Note: the PDK is modified. The flow below ran on ASAP7 with modified .lib files, in which the cells' delays, pin capacitances and power were randomly rescaled. The results are therefore not those of the original ASAP7. The other PDK files (.lef, .gds, wire RC) are unchanged.

$ cat config.mk
export PLATFORM = asap7
export DESIGN_NAME = mmio_gpio
export DESIGN_NICKNAME = d
export VERILOG_FILES = /design/src/rtl/mmio_gpio.sv
export SDC_FILE = /design/constraint.sdc
export NUM_CORES = 1
export LEC_CHECK = 0
export ABC_CLOCK_PERIOD_IN_PS = 185
export BC_NLDM_LIB_FILES = /design/modified/asap7sc7p5t_AO_RVT_FF_nldm_211120.lib /design/modified/asap7sc7p5t_INVBUF_RVT_FF_nldm_220122.lib /design/modified/asap7sc7p5t_OA_RVT_FF_nldm_211120.lib /design/modified/asap7sc7p5t_SIMPLE_RVT_FF_nldm_211120.lib /design/modified/asap7sc7p5t_SEQ_RVT_FF_nldm_220123.lib
export BUFFER_PORTS_ARGS = -buffer_cell BUFx4_ASAP7_75t_R
export CAP_MARGIN = 25
export CORE_ASPECT_RATIO = 1.25
export CORE_MARGIN = 1.5
export CORE_UTILIZATION = 47
export CORNER = BC
export DETAILED_ROUTE_END_ITERATION = 8
export PLACE_DENSITY = 0.73
export REMOVE_ABC_BUFFERS = 1
export SKIP_LAST_GASP = 1
export SYNTH_ARGS = -nofsm -noshare
export SYNTH_HDL_FRONTEND = slang
export SYNTH_SLANG_ARGS = --single-unit
$ cat constraint.sdc
# times in ps, capacitances in fF
create_clock -name clk -period 185 [get_ports clk]
set_input_delay 27.75 -clock clk [delete_from_list [all_inputs] [get_ports clk]]
set_output_delay 27.75 -clock clk [all_outputs]
set_load 1 [all_outputs]
$ cat src/rtl/mmio_gpio.sv
// rtl/mmio_gpio.sv - memory-mapped GPIO peripheral (switches, debounced buttons, LEDs, irq)
//
// Word-addressed register block on the data bus, decoded in a 32-byte window at BASE_ADDR.
// Optional feature macro: GPIO_LED_TOGGLE_EN (enables the LED_TOGGLE register at offset 0x14).
//
// Ports:
//   clk, rst_n          clock (rising edge), synchronous active-low reset
//   addr, wr_en, rd_en  byte address and access strobes from the core
//   wr_data, rd_data    store data in, combinational load data out
//   hit                 addr falls inside this block's window
//   sw_in, btn_in       raw asynchronous switch and button pins
//   led_out             LED register
//   irq                 registered |(edge & mask)
module mmio_gpio #(
    parameter logic [31:0] BASE_ADDR       = 32'h0002_0000,
    parameter int          SW_WIDTH        = 16,
    parameter int          BTN_WIDTH       = 5,
    parameter int          LED_WIDTH       = 16,
    parameter int          DEBOUNCE_CYCLES = 50000
) (
    input  logic                 clk,
    input  logic                 rst_n,
    input  logic [31:0]          addr,
    input  logic                 wr_en,
    input  logic                 rd_en,
    input  logic [31:0]          wr_data,
    output logic [31:0]          rd_data,
    output logic                 hit,
    input  logic [SW_WIDTH-1:0]  sw_in,
    input  logic [BTN_WIDTH-1:0] btn_in,
    output logic [LED_WIDTH-1:0] led_out,
    output logic                 irq
);

    localparam int CNT_W = (DEBOUNCE_CYCLES > 1) ? $clog2(DEBOUNCE_CYCLES) : 1;
    localparam logic [CNT_W-1:0] CNT_MAX = CNT_W'(DEBOUNCE_CYCLES - 1);
    localparam logic [31:0] ID_VALUE = {16'h6710, 8'(SW_WIDTH), 8'(BTN_WIDTH)};

    localparam logic [4:0] OFF_ID     = 5'h00;
    localparam logic [4:0] OFF_SW     = 5'h04;
    localparam logic [4:0] OFF_BTNLED = 5'h08;
    localparam logic [4:0] OFF_EDGE   = 5'h0C;
    localparam logic [4:0] OFF_MASK   = 5'h10;
    localparam logic [4:0] OFF_TOGGLE = 5'h14;
    localparam logic [4:0] OFF_LED_RB = 5'h18;

    logic [SW_WIDTH-1:0]  sw_meta, sw_sync;
    logic [BTN_WIDTH-1:0] btn_meta, btn_sync;
    logic [BTN_WIDTH-1:0] btn_deb, btn_deb_next;
    logic [BTN_WIDTH-1:0] edge_q, mask_q, w1c;
    logic [CNT_W-1:0]     cnt_q    [BTN_WIDTH];
    logic [CNT_W-1:0]     cnt_next [BTN_WIDTH];
    logic [LED_WIDTH-1:0] led_q;
    logic                 irq_q;
    logic                 aligned, acc_wr, acc_rd;
    logic                 unused_bits;

    assign hit     = (addr[31:5] == BASE_ADDR[31:5]);
    assign aligned = (addr[1:0] == 2'b00);
    assign acc_wr  = hit & wr_en & aligned;
    assign acc_rd  = hit & rd_en & aligned;

    assign led_out = led_q;
    assign irq     = irq_q;

    // Upper store-data bits are legitimately ignored for narrow registers.
    assign unused_bits = ^wr_data;

    // Debounce: count consecutive cycles where the synchronised pin disagrees
    // with the debounced value; any agreement restarts the count, so the
    // counter never exceeds CNT_MAX and cannot wrap.
    always_comb begin
        btn_deb_next = btn_deb;
        for (int i = 0; i < BTN_WIDTH; i++) begin
            cnt_next[i] = '0;
            if (btn_sync[i] != btn_deb[i]) begin
                if (cnt_q[i] == CNT_MAX) begin
                    btn_deb_next[i] = btn_sync[i];
                end else begin
                    cnt_next[i] = cnt_q[i] + CNT_W'(1);
                end
            end
        end
    end

    assign w1c = (acc_wr && addr[4:0] == OFF_EDGE) ? wr_data[BTN_WIDTH-1:0] : '0;

    always_ff @(posedge clk) begin
        if (!rst_n) begin
            sw_meta  <= '0;
            sw_sync  <= '0;
            btn_meta <= '0;
            btn_sync <= '0;
            btn_deb  <= '0;
            edge_q   <= '0;
            mask_q   <= '0;
            led_q    <= '0;
            irq_q    <= 1'b0;
            for (int i = 0; i < BTN_WIDTH; i++) begin
                cnt_q[i] <= '0;
            end
        end else begin
            sw_meta  <= sw_in;
            sw_sync  <= sw_meta;
            btn_meta <= btn_in;
            btn_sync <= btn_meta;
            btn_deb  <= btn_deb_next;
            for (int i = 0; i < BTN_WIDTH; i++) begin
                cnt_q[i] <= cnt_next[i];
            end
            // A new rising edge is OR-ed in after the clear, so set beats W1C.
            edge_q <= (edge_q & ~w1c) | (btn_deb_next & ~btn_deb);
            irq_q  <= |(edge_q & mask_q);
            if (acc_wr) begin
                case (addr[4:0])
                    OFF_BTNLED: led_q  <= wr_data[LED_WIDTH-1:0];
                    OFF_MASK:   mask_q <= wr_data[BTN_WIDTH-1:0];
`ifdef GPIO_LED_TOGGLE_EN
                    OFF_TOGGLE: led_q  <= led_q ^ wr_data[LED_WIDTH-1:0];
`endif
                    default: ;
                endcase
            end
        end
    end

    always_comb begin
        rd_data = '0;
        if (acc_rd) begin
            case (addr[4:0])
                OFF_ID:     rd_data = ID_VALUE;
                OFF_SW:     rd_data = 32'(sw_sync);
                OFF_BTNLED: rd_data = 32'(btn_deb);
                OFF_EDGE:   rd_data = 32'(edge_q);
                OFF_MASK:   rd_data = 32'(mask_q);
                OFF_LED_RB: rd_data = 32'(led_q);
                default:    rd_data = '0;
            endcase
        end
    end

endmodule

$ cat asap7_excerpts/config.mk
# Excerpt of asap7/config.mk
# A value set with ?= is a default, which the design's own settings replace.
export DONT_USE_CELLS          = *x1p*_ASAP7* *xp*_ASAP7*
export DONT_USE_CELLS          += SDF* ICG*
export IO_PLACER_H             ?= M4
export IO_PLACER_V             ?= M5
export MIN_ROUTING_LAYER       ?= M2
export MIN_CLK_ROUTING_LAYER   ?= M4
export MAX_ROUTING_LAYER       ?= M7
$ cat asap7_excerpts/tech.lef
# Excerpt of asap7/lef/asap7_tech_1x_201209.lef
LAYER M2
  TYPE ROUTING ;
  DIRECTION HORIZONTAL ;
  WIDTH 0.018 ;
  PITCH 0.045 0.036 ;
END M2
LAYER M3
  TYPE ROUTING ;
  DIRECTION VERTICAL ;
  PITCH 0.036 ;
  WIDTH 0.018 ;
END M3
LAYER M4
  TYPE ROUTING ;
  DIRECTION HORIZONTAL ;
  PITCH 0.048 ;
  WIDTH 0.024 ;
END M4
LAYER M5
  TYPE ROUTING ;
  DIRECTION VERTICAL ;
  PITCH 0.048 ;
  WIDTH 0.024 ;
END M5
LAYER M6
  TYPE ROUTING ;
  DIRECTION HORIZONTAL ;
  PITCH 0.064 ;
  WIDTH 0.032 ;
END M6
LAYER M7
  TYPE ROUTING ;
  DIRECTION VERTICAL ;
  PITCH 0.064 ;
  WIDTH 0.032 ;
  TYPE ROUTING ;
  DIRECTION VERTICAL ;
END M7
# Excerpt of asap7/lef/asap7sc7p5t_28_R_1x_220121a.lef
SITE asap7sc7p5t
  CLASS CORE ;
  SIZE 0.054 BY 0.270 ;
END asap7sc7p5t
$ cat asap7_excerpts/setRC.tcl
# Excerpt of asap7/setRC.tcl
# Resistance in kohm and capacitance in fF, per um of wire. Final timing uses extracted values instead.
set_layer_rc -layer M2 -resistance 4.62311E-02 -capacitance 1.84542E-01
set_layer_rc -layer M3 -resistance 3.63251E-02 -capacitance 1.53955E-01
set_layer_rc -layer M4 -resistance 2.03083E-02 -capacitance 1.89434E-01
set_layer_rc -layer M5 -resistance 1.93005E-02 -capacitance 1.71593E-01
set_layer_rc -layer M6 -resistance 1.18619E-02 -capacitance 1.76146E-01
set_layer_rc -layer M7 -resistance 1.25311E-02 -capacitance 1.47030E-01
set_wire_rc -signal -resistance 3.23151E-02 -capacitance 1.73323E-01
set_wire_rc -clock -resistance 5.13971E-02 -capacitance 1.44549E-01
$ cat asap7_excerpts/modified/cells.lib
/* Modified .lib (not the original ASAP7 values) */
/* An excerpt, not the whole library; the values are the modified ones that the flow read. Cells:
   for some kinds of gate, the type with the most instances after synthesis of the first run. Some
   cells of the worst setup path after synthesis of the first run are included. Some of that path's
   arcs have their delay table, with only the index points near the path's slews and loads. The
   other tables are samples, cut to their first index points. Units and nominal conditions, the same
   in each file, are given once. Everything else is left out. */
/* /design/modified/asap7sc7p5t_AO_RVT_FF_nldm_211120.lib (modified) */
library (asap7sc7p5t_AO_RVT_FF_nldm_211120) {
  delay_model : table_lookup;
  capacitive_load_unit (1,ff);
  leakage_power_unit : "1pW";
  time_unit : "1ps";
  voltage_unit : "1V";
  input_threshold_pct_fall : 50;
  input_threshold_pct_rise : 50;
  nom_voltage : 0.77;
  output_threshold_pct_fall : 50;
  output_threshold_pct_rise : 50;
  slew_lower_threshold_pct_fall : 10;
  slew_lower_threshold_pct_rise : 10;
  slew_upper_threshold_pct_fall : 90;
  slew_upper_threshold_pct_rise : 90;
  lu_table_template (delay_template_7x7_x1) {
    variable_1 : input_net_transition;
    variable_2 : total_output_net_capacitance;
  }
  cell (AO21x1_ASAP7_75t_R) {
    area : 0.08748;
    leakage_power () {
      value : 139.426;
    }
    pin (Y) {
      direction : output;
      function : "(A1 * A2) + (B)";
      max_capacitance : 46.08;
      timing () {
        related_pin : "A1";
        timing_sense : positive_unate;
        timing_type : combinational;
        cell_rise (delay_template_7x7_x1) {
          index_1 ("5, 10");
          index_2 ("0.72, 1.44, 2.88");
          values ( \
            "9.59829, 11.369, 14.5405", \
            "10.2817, 12.0553, 15.2226" \
          );
        }
      }
    }
    pin (A1) {
      direction : input;
      capacitance : 0.73781;
    }
    pin (A2) {
      direction : input;
      capacitance : 0.754666;
    }
    pin (B) {
      direction : input;
      capacitance : 0.755011;
    }
  }
}
/* /design/modified/asap7sc7p5t_INVBUF_RVT_FF_nldm_220122.lib (modified) */
library (asap7sc7p5t_INVBUF_RVT_FF_nldm_211120) {
  lu_table_template (delay_template_7x7_x1) {
    variable_1 : input_net_transition;
    variable_2 : total_output_net_capacitance;
  }
  cell (BUFx2_ASAP7_75t_R) {
    area : 0.0729;
    leakage_power () {
      value : 107.853;
    }
    pin (Y) {
      direction : output;
      function : "A";
      max_capacitance : 92.16;
      timing () {
        related_pin : "A";
        timing_sense : positive_unate;
        timing_type : combinational;
        cell_rise (delay_template_7x7_x1) {
          index_1 ("20, 40, 80");
          index_2 ("1.44, 2.88");
          values ( \
            "9.92247, 11.2521", \
            "12.0743, 13.4467", \
            "14.8503, 16.2989" \
          );
        }
      }
    }
    pin (A) {
      direction : input;
      capacitance : 0.605894;
    }
  }
  cell (INVx1_ASAP7_75t_R) {
    area : 0.04374;
    leakage_power () {
      value : 78.2789;
    }
    pin (Y) {
      direction : output;
      function : "!A";
      max_capacitance : 46.08;
      timing () {
        related_pin : "A";
        timing_sense : negative_unate;
        timing_type : combinational;
        cell_rise (delay_template_7x7_x1) {
          index_1 ("5, 10");
          index_2 ("0.72, 1.44");
          values ( \
            "4.16993, 5.75549", \
            "5.35659, 7.10565" \
          );
        }
      }
    }
    pin (A) {
      direction : input;
      capacitance : 1.03241;
    }
  }
}
/* /design/modified/asap7sc7p5t_OA_RVT_FF_nldm_211120.lib (modified) */
library (asap7sc7p5t_OA_RVT_FF_nldm_211120) {
  lu_table_template (delay_template_7x7_x1) {
    variable_1 : input_net_transition;
    variable_2 : total_output_net_capacitance;
  }
  cell (OA22x2_ASAP7_75t_R) {
    area : 0.1458;
    leakage_power () {
      value : 299.556;
    }
    pin (Y) {
      direction : output;
      function : "(A1 * B1) + (A1 * B2) + (A2 * B1) + (A2 * B2)";
      max_capacitance : 92.16;
      timing () {
        related_pin : "A1";
        timing_sense : positive_unate;
        timing_type : combinational;
        cell_rise (delay_template_7x7_x1) {
          index_1 ("5, 10, 20");
          index_2 ("1.44, 2.88");
          values ( \
            "12.4092, 14.2818", \
            "13.3958, 15.2892", \
            "15.6567, 17.5268" \
          );
        }
      }
    }
    pin (A1) {
      direction : input;
      capacitance : 0.88568;
    }
    pin (A2) {
      direction : input;
      capacitance : 0.941907;
    }
    pin (B1) {
      direction : input;
      capacitance : 0.816644;
    }
    pin (B2) {
      direction : input;
      capacitance : 0.896399;
    }
  }
}
/* /design/modified/asap7sc7p5t_SIMPLE_RVT_FF_nldm_211120.lib (modified) */
library (asap7sc7p5t_SIMPLE_RVT_FF_nldm_250407) {
  lu_table_template (delay_template_7x7) {
    variable_1 : input_net_transition;
    variable_2 : total_output_net_capacitance;
  }
  power_lut_template (power_template_7x7) {
    variable_1 : input_transition_time;
    variable_2 : total_output_net_capacitance;
  }
  cell (AND3x1_ASAP7_75t_R) {
    area : 0.08748;
    cell_leakage_power : 96.0786;
    leakage_power () {
      value : 96.0786;
    }
    pin (Y) {
      direction : output;
      function : "(A * B * C)";
      max_capacitance : 46.08;
      internal_power () {
        related_pin : "C";
        rise_power (power_template_7x7) {
          index_1 ("5, 10");
          index_2 ("0.72, 1.44");
          values ( \
            "0.662689, 0.680685", \
            "0.643148, 0.66095" \
          );
        }
      }
    }
    pin (A) {
      direction : input;
      capacitance : 0.718654;
    }
    pin (B) {
      direction : input;
      capacitance : 0.673692;
    }
    pin (C) {
      direction : input;
      capacitance : 0.709959;
    }
  }
  cell (AND5x1_ASAP7_75t_R) {
    area : 0.11664;
    pin (Y) {
      direction : output;
      function : "(A * B * C * D * E)";
      max_capacitance : 368.64;
      timing () {
        related_pin : "D";
        timing_sense : positive_unate;
        timing_type : combinational;
        cell_rise (delay_template_7x7) {
          index_1 ("20, 40");
          index_2 ("5.76, 11.52, 23.04");
          values ( \
            "40.056, 54.2184, 81.3505", \
            "41.9421, 56.1526, 83.289" \
          );
        }
      }
    }
    pin (A) {
      direction : input;
      capacitance : 0.622359;
    }
    pin (B) {
      direction : input;
      capacitance : 0.573143;
    }
    pin (C) {
      direction : input;
      capacitance : 0.571589;
    }
    pin (D) {
      direction : input;
      capacitance : 0.571234;
    }
    pin (E) {
      direction : input;
      capacitance : 0.616446;
    }
  }
  cell (NAND2x1_ASAP7_75t_R) {
    area : 0.08748;
    cell_leakage_power : 112.455;
    leakage_power () {
      value : 112.455;
    }
    pin (Y) {
      direction : output;
      function : "(!A) + (!B)";
      max_capacitance : 46.08;
      timing () {
        related_pin : "A";
        timing_sense : negative_unate;
        timing_type : combinational;
        cell_rise (delay_template_7x7) {
          index_1 ("5, 10, 20");
          index_2 ("0.72, 1.44");
          values ( \
            "6.66925, 8.39119", \
            "8.07882, 9.81105", \
            "10.5731, 12.6342" \
          );
        }
      }
      internal_power () {
        related_pin : "B";
        rise_power (power_template_7x7) {
          index_1 ("5, 10, 20");
          index_2 ("0.72, 1.44, 2.88");
          values ( \
            "0.497265, 0.543671, 0.586132", \
            "0.453535, 0.493797, 0.540628", \
            "0.438075, 0.462161, 0.494475" \
          );
        }
      }
    }
    pin (A) {
      direction : input;
      capacitance : 1.4782;
    }
    pin (B) {
      direction : input;
      capacitance : 1.48035;
    }
  }
  cell (NOR2x1_ASAP7_75t_R) {
    area : 0.08748;
    cell_leakage_power : 88.9934;
    leakage_power () {
      value : 88.9934;
    }
    pin (Y) {
      direction : output;
      function : "(!A * !B)";
      max_capacitance : 46.08;
    }
    pin (A) {
      direction : input;
      capacitance : 1.53611;
    }
    pin (B) {
      direction : input;
      capacitance : 1.55691;
    }
  }
  cell (NOR3x1_ASAP7_75t_R) {
    area : 0.16038;
    pin (Y) {
      direction : output;
      function : "(!A * !B * !C)";
      max_capacitance : 46.08;
      timing () {
        related_pin : "A";
        timing_sense : negative_unate;
        timing_type : combinational;
        cell_rise (delay_template_7x7) {
          index_1 ("20, 40");
          index_2 ("1.44, 2.88, 5.76");
          values ( \
            "11.0229, 15.0322, 21.8909", \
            "13.7014, 18.7903, 27.0923" \
          );
        }
      }
    }
    pin (A) {
      direction : input;
      capacitance : 2.02367;
    }
    pin (B) {
      direction : input;
      capacitance : 1.96905;
    }
    pin (C) {
      direction : input;
      capacitance : 1.91365;
    }
  }
  cell (OR4x1_ASAP7_75t_R) {
    area : 0.10206;
    cell_leakage_power : 88.0942;
    leakage_power () {
      value : 88.0942;
    }
    pin (Y) {
      direction : output;
      function : "(A) + (B) + (C) + (D)";
      max_capacitance : 46.08;
      timing () {
        related_pin : "D";
        timing_sense : positive_unate;
        timing_type : combinational;
        cell_fall (delay_template_7x7) {
          index_1 ("5, 10");
          index_2 ("0.72, 1.44, 2.88");
          values ( \
            "24.9679, 27.788, 32.4009", \
            "25.747, 28.565, 33.173" \
          );
        }
      }
    }
    pin (A) {
      direction : input;
      capacitance : 0.827732;
    }
    pin (B) {
      direction : input;
      capacitance : 0.773193;
    }
    pin (C) {
      direction : input;
      capacitance : 0.771541;
    }
    pin (D) {
      direction : input;
      capacitance : 0.794358;
    }
  }
  cell (OR5x1_ASAP7_75t_R) {
    area : 0.11664;
    pin (Y) {
      direction : output;
      function : "(A) + (B) + (C) + (D) + (E)";
      max_capacitance : 46.08;
      timing () {
        related_pin : "E";
        timing_sense : positive_unate;
        timing_type : combinational;
        cell_fall (delay_template_7x7) {
          index_1 ("5, 10");
          index_2 ("2.88, 5.76, 11.52");
          values ( \
            "39.0383, 47.3692, 61.8065", \
            "39.8601, 48.1847, 62.6226" \
          );
        }
      }
    }
    pin (A) {
      direction : input;
      capacitance : 0.714848;
    }
    pin (B) {
      direction : input;
      capacitance : 0.658322;
    }
    pin (C) {
      direction : input;
      capacitance : 0.655797;
    }
    pin (D) {
      direction : input;
      capacitance : 0.656309;
    }
    pin (E) {
      direction : input;
      capacitance : 0.707678;
    }
  }
  cell (TIELOx1_ASAP7_75t_R) {
    area : 0.04374;
    cell_leakage_power : 2.03477;
    leakage_power () {
      value : 2.03477;
    }
    pin (L) {
      direction : output;
      function : "0";
    }
  }
  cell (XOR2x2_ASAP7_75t_R) {
    area : 0.16038;
    cell_leakage_power : 428.998;
    leakage_power () {
      value : 428.998;
    }
    pin (Y) {
      direction : output;
      function : "(A * !B) + (!A * B)";
      max_capacitance : 92.16;
      timing () {
        related_pin : "A";
        timing_sense : non_unate;
        timing_type : combinational;
        cell_rise (delay_template_7x7) {
          index_1 ("5, 10, 20");
          index_2 ("1.44, 2.88");
          values ( \
            "20.185, 22.444", \
            "21.4671, 23.7298", \
            "23.697, 25.9616" \
          );
        }
      }
    }
    pin (A) {
      direction : input;
      capacitance : 1.43399;
    }
    pin (B) {
      direction : input;
      capacitance : 1.55771;
    }
  }
}
/* /design/modified/asap7sc7p5t_SEQ_RVT_FF_nldm_220123.lib (modified) */
library (asap7sc7p5t_SEQ_RVT_FF_nldm_220123) {
  lu_table_template (delay_template_7x7) {
    variable_1 : input_net_transition;
    variable_2 : total_output_net_capacitance;
  }
  power_lut_template (passive_power_template_7x1) {
    variable_1 : input_transition_time;
  }
  cell (DFFHQNx1_ASAP7_75t_R) {
    area : 0.2916;
    leakage_power () {
      value : 342.084;
    }
    pin (QN) {
      direction : output;
      function : "IQN";
      max_capacitance : 46.08;
      timing () {
        related_pin : "CLK";
        timing_sense : non_unate;
        timing_type : rising_edge;
        cell_rise (delay_template_7x7) {
          index_1 ("5, 10, 20");
          index_2 ("0.72, 1.44");
          values ( \
            "18.9027, 20.7683", \
            "19.7836, 21.6268", \
            "21.2194, 23.086" \
          );
        }
      }
    }
    pin (CLK) {
      direction : input;
      capacitance : 0.762135;
      internal_power () {
        when : "(!D * !QN)";
        fall_power (passive_power_template_7x1) {
          index_1 ("5, 10");
          values ( \
            "1.33579, 1.325" \
          );
        }
      }
    }
    pin (D) {
      direction : input;
      capacitance : 0.907171;
    }
    ff (IQN,IQNN) {
      clocked_on : "CLK";
      next_state : "!D";
    }
  }
}
The following results are with the modified .lib, not the original.
Cells and area after synthesis of the first run, for the excerpt's cell types
- cells by type (cell ; count ; area of all instances (um2)):
    DFFHQNx1 ; 154 ; 44.906
    AND3x1 ; 75 ; 6.561
    INVx1 ; 59 ; 2.581
    NAND2x1 ; 56 ; 4.899
    BUFx2 ; 48 ; 3.499
    NOR2x1 ; 38 ; 3.324
    OR4x1 ; 37 ; 3.776
    AO21x1 ; 29 ; 2.537
    OA22x2 ; 19 ; 2.770
    XOR2x2 ; 18 ; 2.887
    OR5x1 ; 8 ; 0.933
    NOR3x1 ; 3 ; 0.481
    AND5x1 ; 2 ; 0.233
    TIELOx1 ; 1 ; 0.044
    types not in the excerpt (18) ; 193 ; 19.508
    all cells ; 740 ; 98.940

Cell delays on the worst setup path before layout of the first run
Ideal clock, no wire load.
- path type: in2out
- input arrival: 27.8 ps
- arcs (cell ; pins ; edges ; slew at the input (ps) ; fanout ; load capacitance (fF) ; cell delay (ps) ; output arrival (ps)):
    OR4x1 ; D -> Y ; fall -> fall ; 0.0 ; 1 ; 0.71 ; 24.1 ; 51.9
    OR5x1 ; E -> Y ; fall -> fall ; 9.7 ; 3 ; 4.69 ; 45.0 ; 96.9
    NOR3x1 ; A -> Y ; fall -> rise ; 30.6 ; 3 ; 5.52 ; 24.0 ; 120.9
    AND5x1 ; D -> Y ; rise -> rise ; 37.1 ; 6 ; 4.03 ; 37.4 ; 158.4
    BUFx2 ; A -> Y ; rise -> rise ; 28.2 ; 1 ; 1.00 ; 10.4 ; 168.7
- arrival time: 168.7 ps
- data required time: 157.2 ps
- setup slack: -11.5 ps

The following results are with the modified .lib, not the original.
==> PnR_summary.wiki, run 1 <==
{| class="wikitable"
! Metric !! Value
|-
| Clock transition at path regs || 12 ps
|-
| Post-layout min period || 186.5 ps
|-
| Maximum number of pins on one net before global-route repair || 35
|-
| Max Clk Rate || 5362 MHz
|-
| M4 Routed Length || 185 um
|-
| Critical path fanouts, max || 6
|-
| Total number of vias || 6790
|-
| Count of inserted antenna diode cells || 0
|-
| Tot Pwr || 0.003942 W
|-
| Fin Clk Skew || 4.132 ps
|-
| Launch instance of the worst min-delay path || sw_in[6]
|-
| Area growth from synthesis to final layout || 22.87%
|-
| Arrival time at the worst endpoint || 159 ps
|-
| Final Hold Fails || 0
|-
| I/O Pins || 139
|-
| Area share of the largest cell type after synthesis || 45.39%
|-
| Total Die Area || 307.1 um^2
|-
| Count of buffers from port buffering || 112
|-
| Initial core utilization || 47.92%
|-
| RePlAce Congestion || 0.5576
|-
| Count of distinct cell types in the synthesized netlist || 32
|-
| Vias per std cell || 6.756
|-
| Pre-antenna DRT Iters || 4
|-
| Crit-path max cell delay || about 28 ps
|-
| Library cell contributing the largest single delay on the critical path || OR4x1
|-
| Via count of the first global-routing pass || 6774
|-
| Clock network latency to the later pin of the worst-skew pair || 37 ps
|-
| Clock tree root driver cell || BUFx4
|-
| Unrepaired setup endpoints after global routing || yes
|-
| Lkg Pwr || between 100 and 150 nW
|-
| Max-slew violation count || 0
|-
| Utilization after layout || 58.88%
|-
| Hold buffer count at CTS || 0
|-
| Relative slew slack || 71.70%
|-
| Buffers and inverters on the worst path || 4
|-
| Crit-path cells || BUFx4 > OR4x1 > OR3x1 > NOR3x1 > BUFx3 > NAND3x2 > BUFx6f > NOR2x2 > BUFx4f
|-
| Max-capacitance violation count || 0
|-
| Fin Hold WS || 3.847 ps
|-
| Endpoint with the worst hold slack || sw_meta[6]
|-
| Status || finished with violations
|-
| Aggregate global-route resource usage || 7.934%
|-
| Number of fill cells in the layout || about 1000
|-
| TritonCTS clock tree || built
|-
| Summed instance area of the synthesized netlist || about 99 um^2
|-
| Max Root-Sink Buffers || 2
|-
| Core outline area || 206.5 um^2
|-
| Category of the worst setup path launch point || input pin
|-
| Worst Setup End Kind || primary output
|-
| Top metal layer carrying routed signals || M5
|-
| Highest-count cells in the layout ignoring fill and taps || DFFHQNx1, BUFx4, AND3x1
|-
| Most common library cell in the layout ignoring fill and taps || DFFHQNx1
|-
| Worst Reg2Reg Path Length in Cells || 6
|-
| Sequential-to-total area share from yosys stat || between 40% and 50%
|-
| Top cells by area in the synthesized netlist || DFFHQNx1, AND3x1, AND2x2
|-
| Maximum resistive drop on vdd || 11810 uV
|-
| Routed M2 length || roughly 680 um
|-
| Dominant delay contributor by cell family on the critical path || simple AND/OR/NAND/NOR gates
|-
| Multi-input combinational cell area || 48.20 um^2
|-
| Synthesis-stage register bit count || 154
|-
| Share of cells above drive strength 1 || 38.22%
|-
| Height of the die || 19.22 um
|-
| Global-route wire length before repair || around 3200 um
|-
| Post-route DRC violation count || 0
|-
| Congestion Overflow GR || 0
|-
| Worst slew pin tran || roughly 91 ps
|-
| # H-tree levels || 4
|-
| Classification of the worst-slack hold path || input pin to flip-flop
|-
| Type of the worst setup path || input pin to primary output
|-
| HPWL after detailed placement || 1534 um
|-
| Cell Area, Placed || roughly 110 um^2
|-
| Avg Cell Area, Syn || 0.1337 um^2
|-
| Yosys top cell by area || DFFHQNx1
|-
| Overall routed net length || about 2000 um
|-
| Failing checks || setup timing
|-
| Final design area excluding fillers || between 100 and 150 um^2
|-
| Synth warnings || 2
|-
| Routed wl M3 || about 1000 um
|-
| Pwr/cell area || roughly 32000 mW/mm^2
|-
| R2r endpoint || cnt_q[0][31]
|-
| Worst setup path start || addr[30]
|-
| CTS buffer count || 17
|-
| Synth Instances || 740
|-
| Slack of the critical path || -1.493 ps
|-
| Area taken by flip-flops and latches || approximately 45 um^2
|-
| Die X-Extent || 15.98 um
|-
| # rows || 59
|-
| Routed length per instance || 1.984 um
|-
| Source of the worst register-to-register timing path || cnt_q[0][19]
|-
| Reg-to-reg slack, setup || 8 ps
|-
| Drt first-iter violations || ~190
|-
| Total setup violations reported at the end of the flow || 10
|-
| Aggregate negative setup slack || -10.92 ps
|-
| Fin nets || 963
|-
| Number of antenna-violating nets in the routed design || 0
|-
| Share of the clock period used by the worst path after layout || 100.8%
|-
| CP required || 157 ps
|-
| CTS sink cnt || 154
|-
| Worst Hold Path Cells || 2
|}
-- area by class of cell --
class / instances / share of cell area [%]
Multi-Input combinational cell: 476 / 39.65
Clock inverter: 15 / 2.267
Timing Repair Buffer: 156 / 13.06
Tap cell: 118 / 2.830
Clock buffer: 17 / 2.770
Tie cell: 10 / 0.3598
Inverter: 59 / 2.123
Sequential cell: 154 / 36.94
-- cells by family (layout without fill, tap and decap cells) --
logic type             after synthesis  in the layout  synth area share, %
flip-flops                         154            154                45.39
XOR/XNOR                            23             23                3.743
AO/OA/AOI/OAI                       83             83                9.711
other                                1             10              0.04421
AND/OR/NAND/NOR                    370            370                34.73
buffers and inverters              109            247                6.381
-- how the worst max path moves through the flow --
stage	end	slack, ps	cells after the start
after floorplan	cnt_q[0][9]	-63	3
after global placement	rd_data[29]	-10	6
after detailed placement	rd_data[8]	-11	9
after CTS	rd_data[9]	-1	9
after global routing	rd_data[10]	-7	9
final	rd_data[8]	-1	9
-- metal layers --
| metal | global-route usage [%] | up-vias |
|---|---|---|
| M1 | - | 2767 |
| M2 | 15.19 | 3594 |
| M3 | 17.00 | 338 |
| M4 | 3.627 | 91 |
| M5 | 2.791 | 0 |
| M6 | 0 | 0 |
| M7 | 0 | - |
-- synthesized netlist by cell type --
cell type,n
XNOR2x1,1
OAI21x1,13
OR2x2,21
NAND2x1,56
AO32x1,1
BUFx6f,1
OA211x2,6
XNOR2x2,4
AND5x1,2
BUFx2,48
TIELOx1,1
OR3x1,33
INVx1,59
XOR2x2,18
AOI21x1,10
AND2x2,63
BUFx3,1
OR5x1,8
AND2x4,1
OR4x1,37
NOR2x1,38
OA222x2,4
OA22x2,19
DFFHQNx1,154
AND4x1,26
NOR2x2,5
AND3x1,75
NAND3x2,1
OA21x2,1
NOR3x1,3
AO21x1,29
OR3x2,1
-- metrics by stage --
stage | std cells | worst slack (ps)
final | 1005 | -1.493
after global routing | 1005 | -6.923
after CTS | 1004 | -1.221
after detailed placement | 970 | -10.83
after global placement | 970 | -10.47
after floorplan | 699 | -63.39
-- power breakdown --
part           leakage, nW  internal, W  switching (W)  total (W)
Combinational         79.1    0.0000976      0.0000674   0.000165
Clock                 6.96     0.000650       0.000781    0.00143
Sequential            57.3      0.00233      0.0000115    0.00234
Total                  143      0.00308       0.000860    0.00394
-- state kept, by name, indices dropped and copies added (netlist names) --
register / cells
sw_sync: 16
btn_deb: 5
led_out: 16
edge_q: 5
cnt_q: 80
btn_meta: 5
btn_sync: 5
sw_meta: 16
irq: 1
mask_q: 5
-- repair_timing --
| item | CTS | global route |
|---|---|---|
| hold endpoints to repair | 0 | 0 |
| setup buffers | 2 | 1 |
| pin swaps | 19 | 0 |
| endpoints found under the setup margin | 22 | 22 |
| gates cloned | 0 | 0 |
| gates resized for setup | 30 | 4 |
Power figures use the tool's default switching activity.
==> run 2: changes to the inputs <==
--- a/config.mk
+++ b/config.mk
@@ -16,6 +16,7 @@
 export DETAILED_ROUTE_END_ITERATION = 8
 export PLACE_DENSITY = 0.73
 export REMOVE_ABC_BUFFERS = 1
+export SETUP_SLACK_MARGIN = 10.0
 export SKIP_LAST_GASP = 1
 export SYNTH_ARGS = -nofsm -noshare
 export SYNTH_HDL_FRONTEND = slang
==> constraint.sdc (replaced) <==
# times in ps, capacitances in fF
create_clock -name clk -period 185 [get_ports clk]
set_input_delay 27.75 -clock clk [delete_from_list [all_inputs] [get_ports clk]]
set_output_delay 27.75 -clock clk [all_outputs]
set_load 0.5 [all_outputs]
The following results are with the modified .lib, not the original.
==> PnR_summary.wiki, run 2 (synthesis gave the netlist of run 1 again) <==
{| class="wikitable"
! Metric !! Value
|-
| Status || completed
|-
| Number of fill cells in the layout || 1019 (+1.6%)
|-
| Worst slew pin tran || 79.40 ps (-11.16 ps)
|-
| Relative slew slack || 75.19% (+3.5 points)
|-
| Switching share of power || 21.14% (-0.69 points)
|-
| Proportion of power drawn by the clock network || 35.4% (-0.9 points)
|-
| Max Root-Sink Buffers || 2 (unchanged)
|-
| Maximum resistive drop on vdd || 11170 uV (-5.4%)
|-
| Category of the worst setup path launch point || input pin
|-
| Share of cells above drive strength 1 || 38.97% (+0.75 points)
|-
| Library cell contributing the largest single delay on the critical path || OR3x2
|-
| Via count of the first global-routing pass || 6732 (-0.62%)
|-
| I/O Pins || 139 (unchanged)
|-
| Most common library cell in the layout ignoring fill and taps || DFFHQNx1
|-
| Worst setup path start || addr[31]
|-
| Critical path fanouts, max || 6 (unchanged)
|-
| Relative contribution of combinational cells to total power || 4.3% (about the same)
|-
| HPWL after detailed placement || 1542 um (+0.55%)
|-
| Crit-path cells || BUFx4f > OR4x1 > OR3x2 > NOR3x2 > BUFx3 > NAND3x2 > BUFx6f > NOR2x2 > BUFx4f
|-
| Die X-Extent || 15.98 um (unchanged)
|-
| Crit-path max cell delay || 31 ps (+2 ps)
|-
| Launch instance of the worst min-delay path || sw_in[12]
|-
| Routed length per instance || 2.010 um (+1.3%)
|-
| Register with the most flip-flops || cnt_q
|-
| Utilization after layout || 58.68% (-0.20 points)
|-
| # H-tree levels || 4 (unchanged)
|-
| Max-capacitance violation count || 0 (unchanged)
|-
| Drt first-iter violations || 202 (+5.2%)
|-
| Pre-antenna DRT Iters || 4 (unchanged)
|-
| Classification of the worst-slack hold path || input pin to flip-flop
|-
| Total setup violations reported at the end of the flow || 0 (-10)
|-
| Post-route DRC violation count || 0 (unchanged)
|-
| CP required || 157 ps (about the same)
|-
| CTS buffer count || 17 (unchanged)
|-
| Most Frequent Cell on Critical Path || BUFx4f
|-
| Pint || 0.003070 W (-0.37%)
|-
| Final Instance Count excl. Fillers || 1011 (+0.60%)
|-
| Height of the die || 19.22 um (unchanged)
|-
| Global-route wire length before repair || 3241 um (+0.90%)
|-
| Source of the worst register-to-register timing path || cnt_q[0][19]
|-
| Total Die Area || 307.1 um^2 (unchanged)
|-
| CTS sink cnt || 154 (unchanged)
|-
| Highest-count cells in the layout ignoring fill and taps || DFFHQNx1, BUFx4, AND3x1
|-
| Final design area excluding fillers || 121.1 um^2 (-0.35%)
|-
| Congestion Overflow GR || 0 (unchanged)
|-
| Unrepaired setup endpoints after global routing || yes
|-
| # rows || 59 (unchanged)
|-
| Number of flip-flops in the largest register || 80 (unchanged)
|-
| Arrival time at the worst endpoint || 154 ps (-4 ps)
|-
| Dominant delay contributor by cell family on the critical path || simple AND/OR/NAND/NOR gates
|-
| Count of buffers from port buffering || 112 (unchanged)
|-
| TritonCTS clock tree || built
|-
| Initial core utilization || 47.92% (unchanged)
|-
| Max-slew violation count || 0 (unchanged)
|-
| Overall routed net length || 2032 um (+1.9%)
|-
| Max Clk Rate || 5491 MHz (+2.4%)
|-
| Share of the clock period used by the worst path after layout || 98.44% (-2.4 points)
|-
| Maximum number of pins on one net before global-route repair || 35 (unchanged)
|-
| RePlAce Congestion || 0.5575 (about the same)
|-
| Clock tree root driver cell || BUFx4
|-
| Number of antenna-violating nets in the routed design || 0 (unchanged)
|-
| Aggregate global-route resource usage || 8.062% (+0.13 points)
|-
| Lkg Pwr || 144.6 nW (+0.85%)
|-
| Cell Area, Placed || 114.2 um^2 (unchanged)
|-
| Sw power || 0.0008228 W (-4.4%)
|-
| Fin Clk Skew || 3.510 ps (-0.6219 ps)
|-
| Clock network latency to the later pin of the worst-skew pair || 37 ps (about the same)
|-
| Buffers and inverters on the worst path || 4 (unchanged)
|-
| Area growth from synthesis to final layout || 22.44%
|-
| Vias per std cell || 6.740 (-0.24%)
|-
| Sequential power share || 60.3% (+0.8 points)
|-
| Fin nets || 969 (+0.62%)
|-
| Final Hold Fails || 0 (unchanged)
|-
| Post-layout min period || 182.1 ps (-4.383 ps)
|-
| Clock transition at path regs || 12 ps (about the same)
|-
| Pwr/cell area || 32130 mW/mm^2 (-0.89%)
|-
| Worst Setup End Kind || primary output
|-
| Core outline area || 206.5 um^2 (unchanged)
|-
| Cell count after placement || 970 (unchanged)
|-
| Count of inserted antenna diode cells || 0 (unchanged)
|-
| Total number of vias || 6814 (+0.35%)
|-
| Type of the worst setup path || input pin to primary output
|}
run 2: final cells by class:
class                      count  area (um^2)  area share [%]
clock inverter                15        1.414           1.167
sequential                   154        44.91           37.07
tie                           10       0.4374          0.3611
clock buffer                  17        3.368           2.780
inverter                      59        2.581           2.130
tap                          118        3.441           2.840
multi-input combinational    476        48.36           39.92
timing repair buffer         162        16.64           13.73
run 2: power by group through the flow:
stage	clock network, W	registers, W	logic (W)
6_report	0.00138	0.00235	0.000167
5_1_grt	0.00142	0.00234	0.000172
4_1_cts	0.00139	0.00235	0.000165
3_5_place_dp	0	0.00241	0.000163
3_3_place_gp	0	0.00241	0.000161
2_1_floorplan	0	0.00241	0.0000766
run 2: path summary, 6_finish.rpt:
check / slack (ps) / endpoint / depth (start not counted)
max: 3 / rd_data[9] / 9
min reg2reg: 19 / btn_sync[4] / 1
max reg2reg: 14 / cnt_q[0][31] / 6
min: 5 / sw_meta[12] / 2
run 2: per-stage QoR:
stage               power [W]  setup TNS, ps  setup WS [ps]  hold slack (ps)
CTS                  0.003907              0          4.269            4.106
floorplan            0.002483          -1799         -63.39            21.73
global route         0.003939         -8.076         -1.409            2.346
global placement     0.002568         -219.3         -10.25            21.85
detailed placement   0.002569         -246.4         -11.91            21.92
finish               0.003893              0          2.890            4.615
run 2: metal layers:
| metal | GRT usage (%) | wire length (um) |
|---|---|---|
| M2 | 14.90 | 673 |
| M3 | 17.66 | 1049 |
| M4 | 3.564 | 197 |
| M5 | 3.055 | 112 |
| M6 | 0 | 0 |
| M7 | 0 | 0 |
run 2: repair_timing:
action                                  4_1_cts  5_1_grt
gates resized for setup                      42        7
hold buffers                                  0        0
endpoints found under the setup margin       25       43
pin swaps                                    23        9
setup buffers                                 4        5
==> run 3: changes to the inputs <==
--- a/config.mk
+++ b/config.mk
@@ -10,11 +10,12 @@
 export BUFFER_PORTS_ARGS = -buffer_cell BUFx4_ASAP7_75t_R
 export CAP_MARGIN = 25
 export CORE_ASPECT_RATIO = 1.25
-export CORE_MARGIN = 1.5
+export CORE_MARGIN = 1
 export CORE_UTILIZATION = 47
 export CORNER = BC
 export DETAILED_ROUTE_END_ITERATION = 8
 export PLACE_DENSITY = 0.73
+export RECOVER_POWER = 100
 export REMOVE_ABC_BUFFERS = 1
 export SETUP_SLACK_MARGIN = 10.0
 export SKIP_LAST_GASP = 1
The following results are with the modified .lib, not the original.
==> PnR_summary.wiki, run 3 (synthesis gave the netlist of run 1 again) <==
{| class="wikitable"
! Metric !! Value
|-
| Number of antenna-violating nets in the routed design || 0 (unchanged)
|-
| Count of buffers from port buffering || 112 (unchanged)
|-
| Tot Pwr || 0.003885 W (-0.19%)
|-
| Worst Setup End Kind || primary output
|-
| Drt first-iter violations || 154 (-24%)
|-
| # rows || 59 (unchanged)
|-
| Total number of vias || 6904 (+1.3%)
|-
| Max-slew violation count || 0 (unchanged)
|-
| Max-capacitance violation count || 0 (unchanged)
|-
| Max Root-Sink Buffers || 2 (unchanged)
|-
| Total Die Area || 272.9 um^2 (-11%)
|-
| Share of cells above drive strength 1 || 38.50% (-0.47 points)
|-
| Core outline area || 205.6 um^2 (-0.42%)
|-
| Buffers and inverters on the worst path || 4 (unchanged)
|-
| Die X-Extent || 14.98 um (-6.3%)
|-
| Global-route wire length before repair || 3136 um (-3.2%)
|-
| Routed M2 length || 665 um (-1.2%)
|-
| Maximum resistive drop on vdd || 9823 uV (-12%)
|-
| R2r endpoint || cnt_q[0][63]
|-
| Endpoint with the worst hold slack || sw_meta[5]
|-
| HPWL after detailed placement || 1482 um (-3.9%)
|-
| Area growth from synthesis to final layout || 21.90%
|-
| Cell count after placement || 967 (-0.31%)
|-
| Fin nets || 967 (-0.21%)
|-
| Aggregate global-route resource usage || 8.825% (+0.76 points)
|-
| Number of fill cells in the layout || 1027 (+0.79%)
|-
| Congestion Overflow GR || 0 (unchanged)
|-
| Pwr/cell area || 32220 mW/mm^2 (+0.26%)
|-
| Max Clk Rate || 5391 MHz (-1.8%)
|-
| Worst Reg2Reg Path Length in Cells || 6 (unchanged)
|-
| Category of the worst setup path launch point || input pin
|-
| Clock network latency to the later pin of the worst-skew pair || 37 ps (about the same)
|-
| Via count of the first global-routing pass || 6872 (+2.1%)
|-
| Clock transition at path regs || 12 ps (about the same)
|-
| Classification of the worst-slack hold path || input pin to flip-flop
|-
| Count of inserted antenna diode cells || 0 (unchanged)
|-
| Hold buffer count at CTS || 0 (unchanged)
|-
| Failing checks || setup timing
|-
| Crit-path max cell delay || 33 ps (+2 ps)
|-
| Clock tree root driver cell || BUFx4
|-
| Final Hold Fails || 0 (unchanged)
|-
| Final Instance Count excl. Fillers || 1009 (-0.20%)
|-
| Post-layout min period || 185.5 ps (+3.375 ps)
|-
| Fin Clk Skew || 4.014 ps (+0.5042 ps)
|-
| Type of the worst setup path || input pin to primary output
|-
| Sequential power share || 60.5% (+0.2 points)
|-
| Highest-count cells in the layout ignoring fill and taps || DFFHQNx1, BUFx4, AND3x1
|-
| M4 Routed Length || 164 um (-17%)
|-
| Sw power || 0.0007806 W (-5.1%)
|-
| CTS buffer count || 17 (unchanged)
|-
| Pint || 0.003105 W (+1.1%)
|-
| Relative slew slack || 63.75% (-11 points)
|-
| Library cell contributing the largest single delay on the critical path || OR5x1
|-
| Height of the die || 18.22 um (-5.2%)
|-
| Routed length per instance || 1.945 um (-3.2%)
|-
| Unrepaired setup endpoints after global routing || yes
|-
| Slack of the critical path || -0.4848 ps (-3.375 ps)
|-
| Proportion of power drawn by the clock network || 35.3% (about the same)
|-
| Routed wl M3 || 1047 um (-0.19%)
|-
| Worst slew pin tran || 116.0 ps (+36.60 ps)
|-
| Post-route DRC violation count || 0 (unchanged)
|-
| Dominant delay contributor by cell family on the critical path || simple AND/OR/NAND/NOR gates
|-
| Launch instance of the worst min-delay path || sw_in[5]
|-
| Initial core utilization || 48.12% (+0.20 points)
|-
| Register with the most flip-flops || cnt_q
|-
| Vias per std cell || 6.842 (+1.5%)
|-
| I/O Pins || 139 (unchanged)
|-
| Relative contribution of combinational cells to total power || 4.2% (about the same)
|-
| Crit-path cells || BUFx6f > OR4x1 > OR5x1 > NOR3x1 > BUFx3 > NAND3x2 > BUFx10 > NOR2x2 > BUFx4f
|-
| Status || finished with violations
|-
| CP required || 157 ps (about the same)
|-
| RePlAce Congestion || 0.5637 (+1.1%)
|-
| Source of the worst register-to-register timing path || cnt_q[0][49]
|-
| CTS sink cnt || 154 (unchanged)
|-
| Maximum number of pins on one net before global-route repair || 45 (+29%)
|-
| Reg-to-reg slack, setup || 9 ps (-5 ps)
|-
| Most common library cell in the layout ignoring fill and taps || DFFHQNx1
|-
| Total setup violations reported at the end of the flow || 1 (+1)
|-
| Switching share of power || 20.09% (-1.0 points)
|-
| Critical path fanouts, max || 8 (+2)
|-
| Number of flip-flops in the largest register || 80 (unchanged)
|-
| Overall routed net length || 1963 um (-3.4%)
|-
| Pre-antenna DRT Iters || 4 (unchanged)
|-
| Arrival time at the worst endpoint || 158 ps (+3 ps)
|-
| Worst Hold Path Cells || 2 (unchanged)
|-
| TritonCTS clock tree || built
|-
| Fin Hold WS || 3.303 ps (-1.311 ps)
|-
| # H-tree levels || 4 (unchanged)
|-
| Lkg Pwr || 143.0 nW (-1.1%)
|-
| Share of the clock period used by the worst path after layout || 100.3% (+1.8 points)
|}
run 3: cell types whose count changed in the layout (fill, tap and decap cells not counted), moves of 2 or more:
cell,before,now
BUFx6f,9,7
INVx2,0,3
BUFx2,0,19
BUFx4f,27,31
BUFx4,80,77
BUFx3,47,26
INVx4,7,3
run 3: final cells by class:
cell class | count | area (um^2) | area share, %
inverter | 59 | 2.581 | 2.140
clock buffer | 19 | 3.718 | 3.083
tie | 10 | 0.4374 | 0.3627
timing repair buffer | 160 | 16.26 | 13.48
tap | 118 | 3.441 | 2.853
sequential | 154 | 44.91 | 37.23
clock inverter | 13 | 1.123 | 0.9308
multi-input combinational | 476 | 48.14 | 39.92
run 3: worst max path at each step:
stage	start	end	slack [ps]	depth (start not counted)
after floorplan	rst_n	cnt_q[0][9]	-63	3
after global placement	addr[8]	rd_data[30]	-9	6
after detailed placement	addr[8]	rd_data[20]	-11	6
after CTS	addr[14]	rd_data[7]	2	9
after global routing	addr[14]	rd_data[10]	-5	9
final	addr[14]	rd_data[10]	-0.5	9
run 3: metal layers:
metal	vias up	global-route usage [%]	part of all wire, %
M6	0	0	0
M4	97	3.514	8.4
M7	-	0	0
M3	365	19.90	53
M1	2777	-	-
M5	0	2.595	4.3
M2	3665	16.76	34
run 3: timing repair:
action | CTS | global route
resized for setup | 33 | 17
setup buffers | 1 | 9
setup endpoints to repair | 22 | 30
pin swaps | 18 | 13
run 3: metrics by stage:
step	worst slack, ps	utilization, %	TNS, ps	area [um^2]
2_1_floorplan	-63.39	-	-1799	95.60
3_3_place_gp	-8.863	55.46	-155.0	114.0
3_5_place_dp	-10.50	55.46	-174.6	114.0
4_1_cts	2.112	58.31	0	119.9
5_1_grt	-4.776	58.66	-22.17	120.6
6_report	-0.4848	58.66	-0.4848	120.6
run 3: power groups by stage:
stage	combinational (W)	sequential, W	clock (W)
after floorplan	0.0000766	0.00241	0
after global placement	0.000160	0.00241	0
after detailed placement	0.000161	0.00241	0
after CTS	0.000163	0.00235	0.00138
after global routing	0.000169	0.00235	0.00142
final	0.000163	0.00235	0.00137
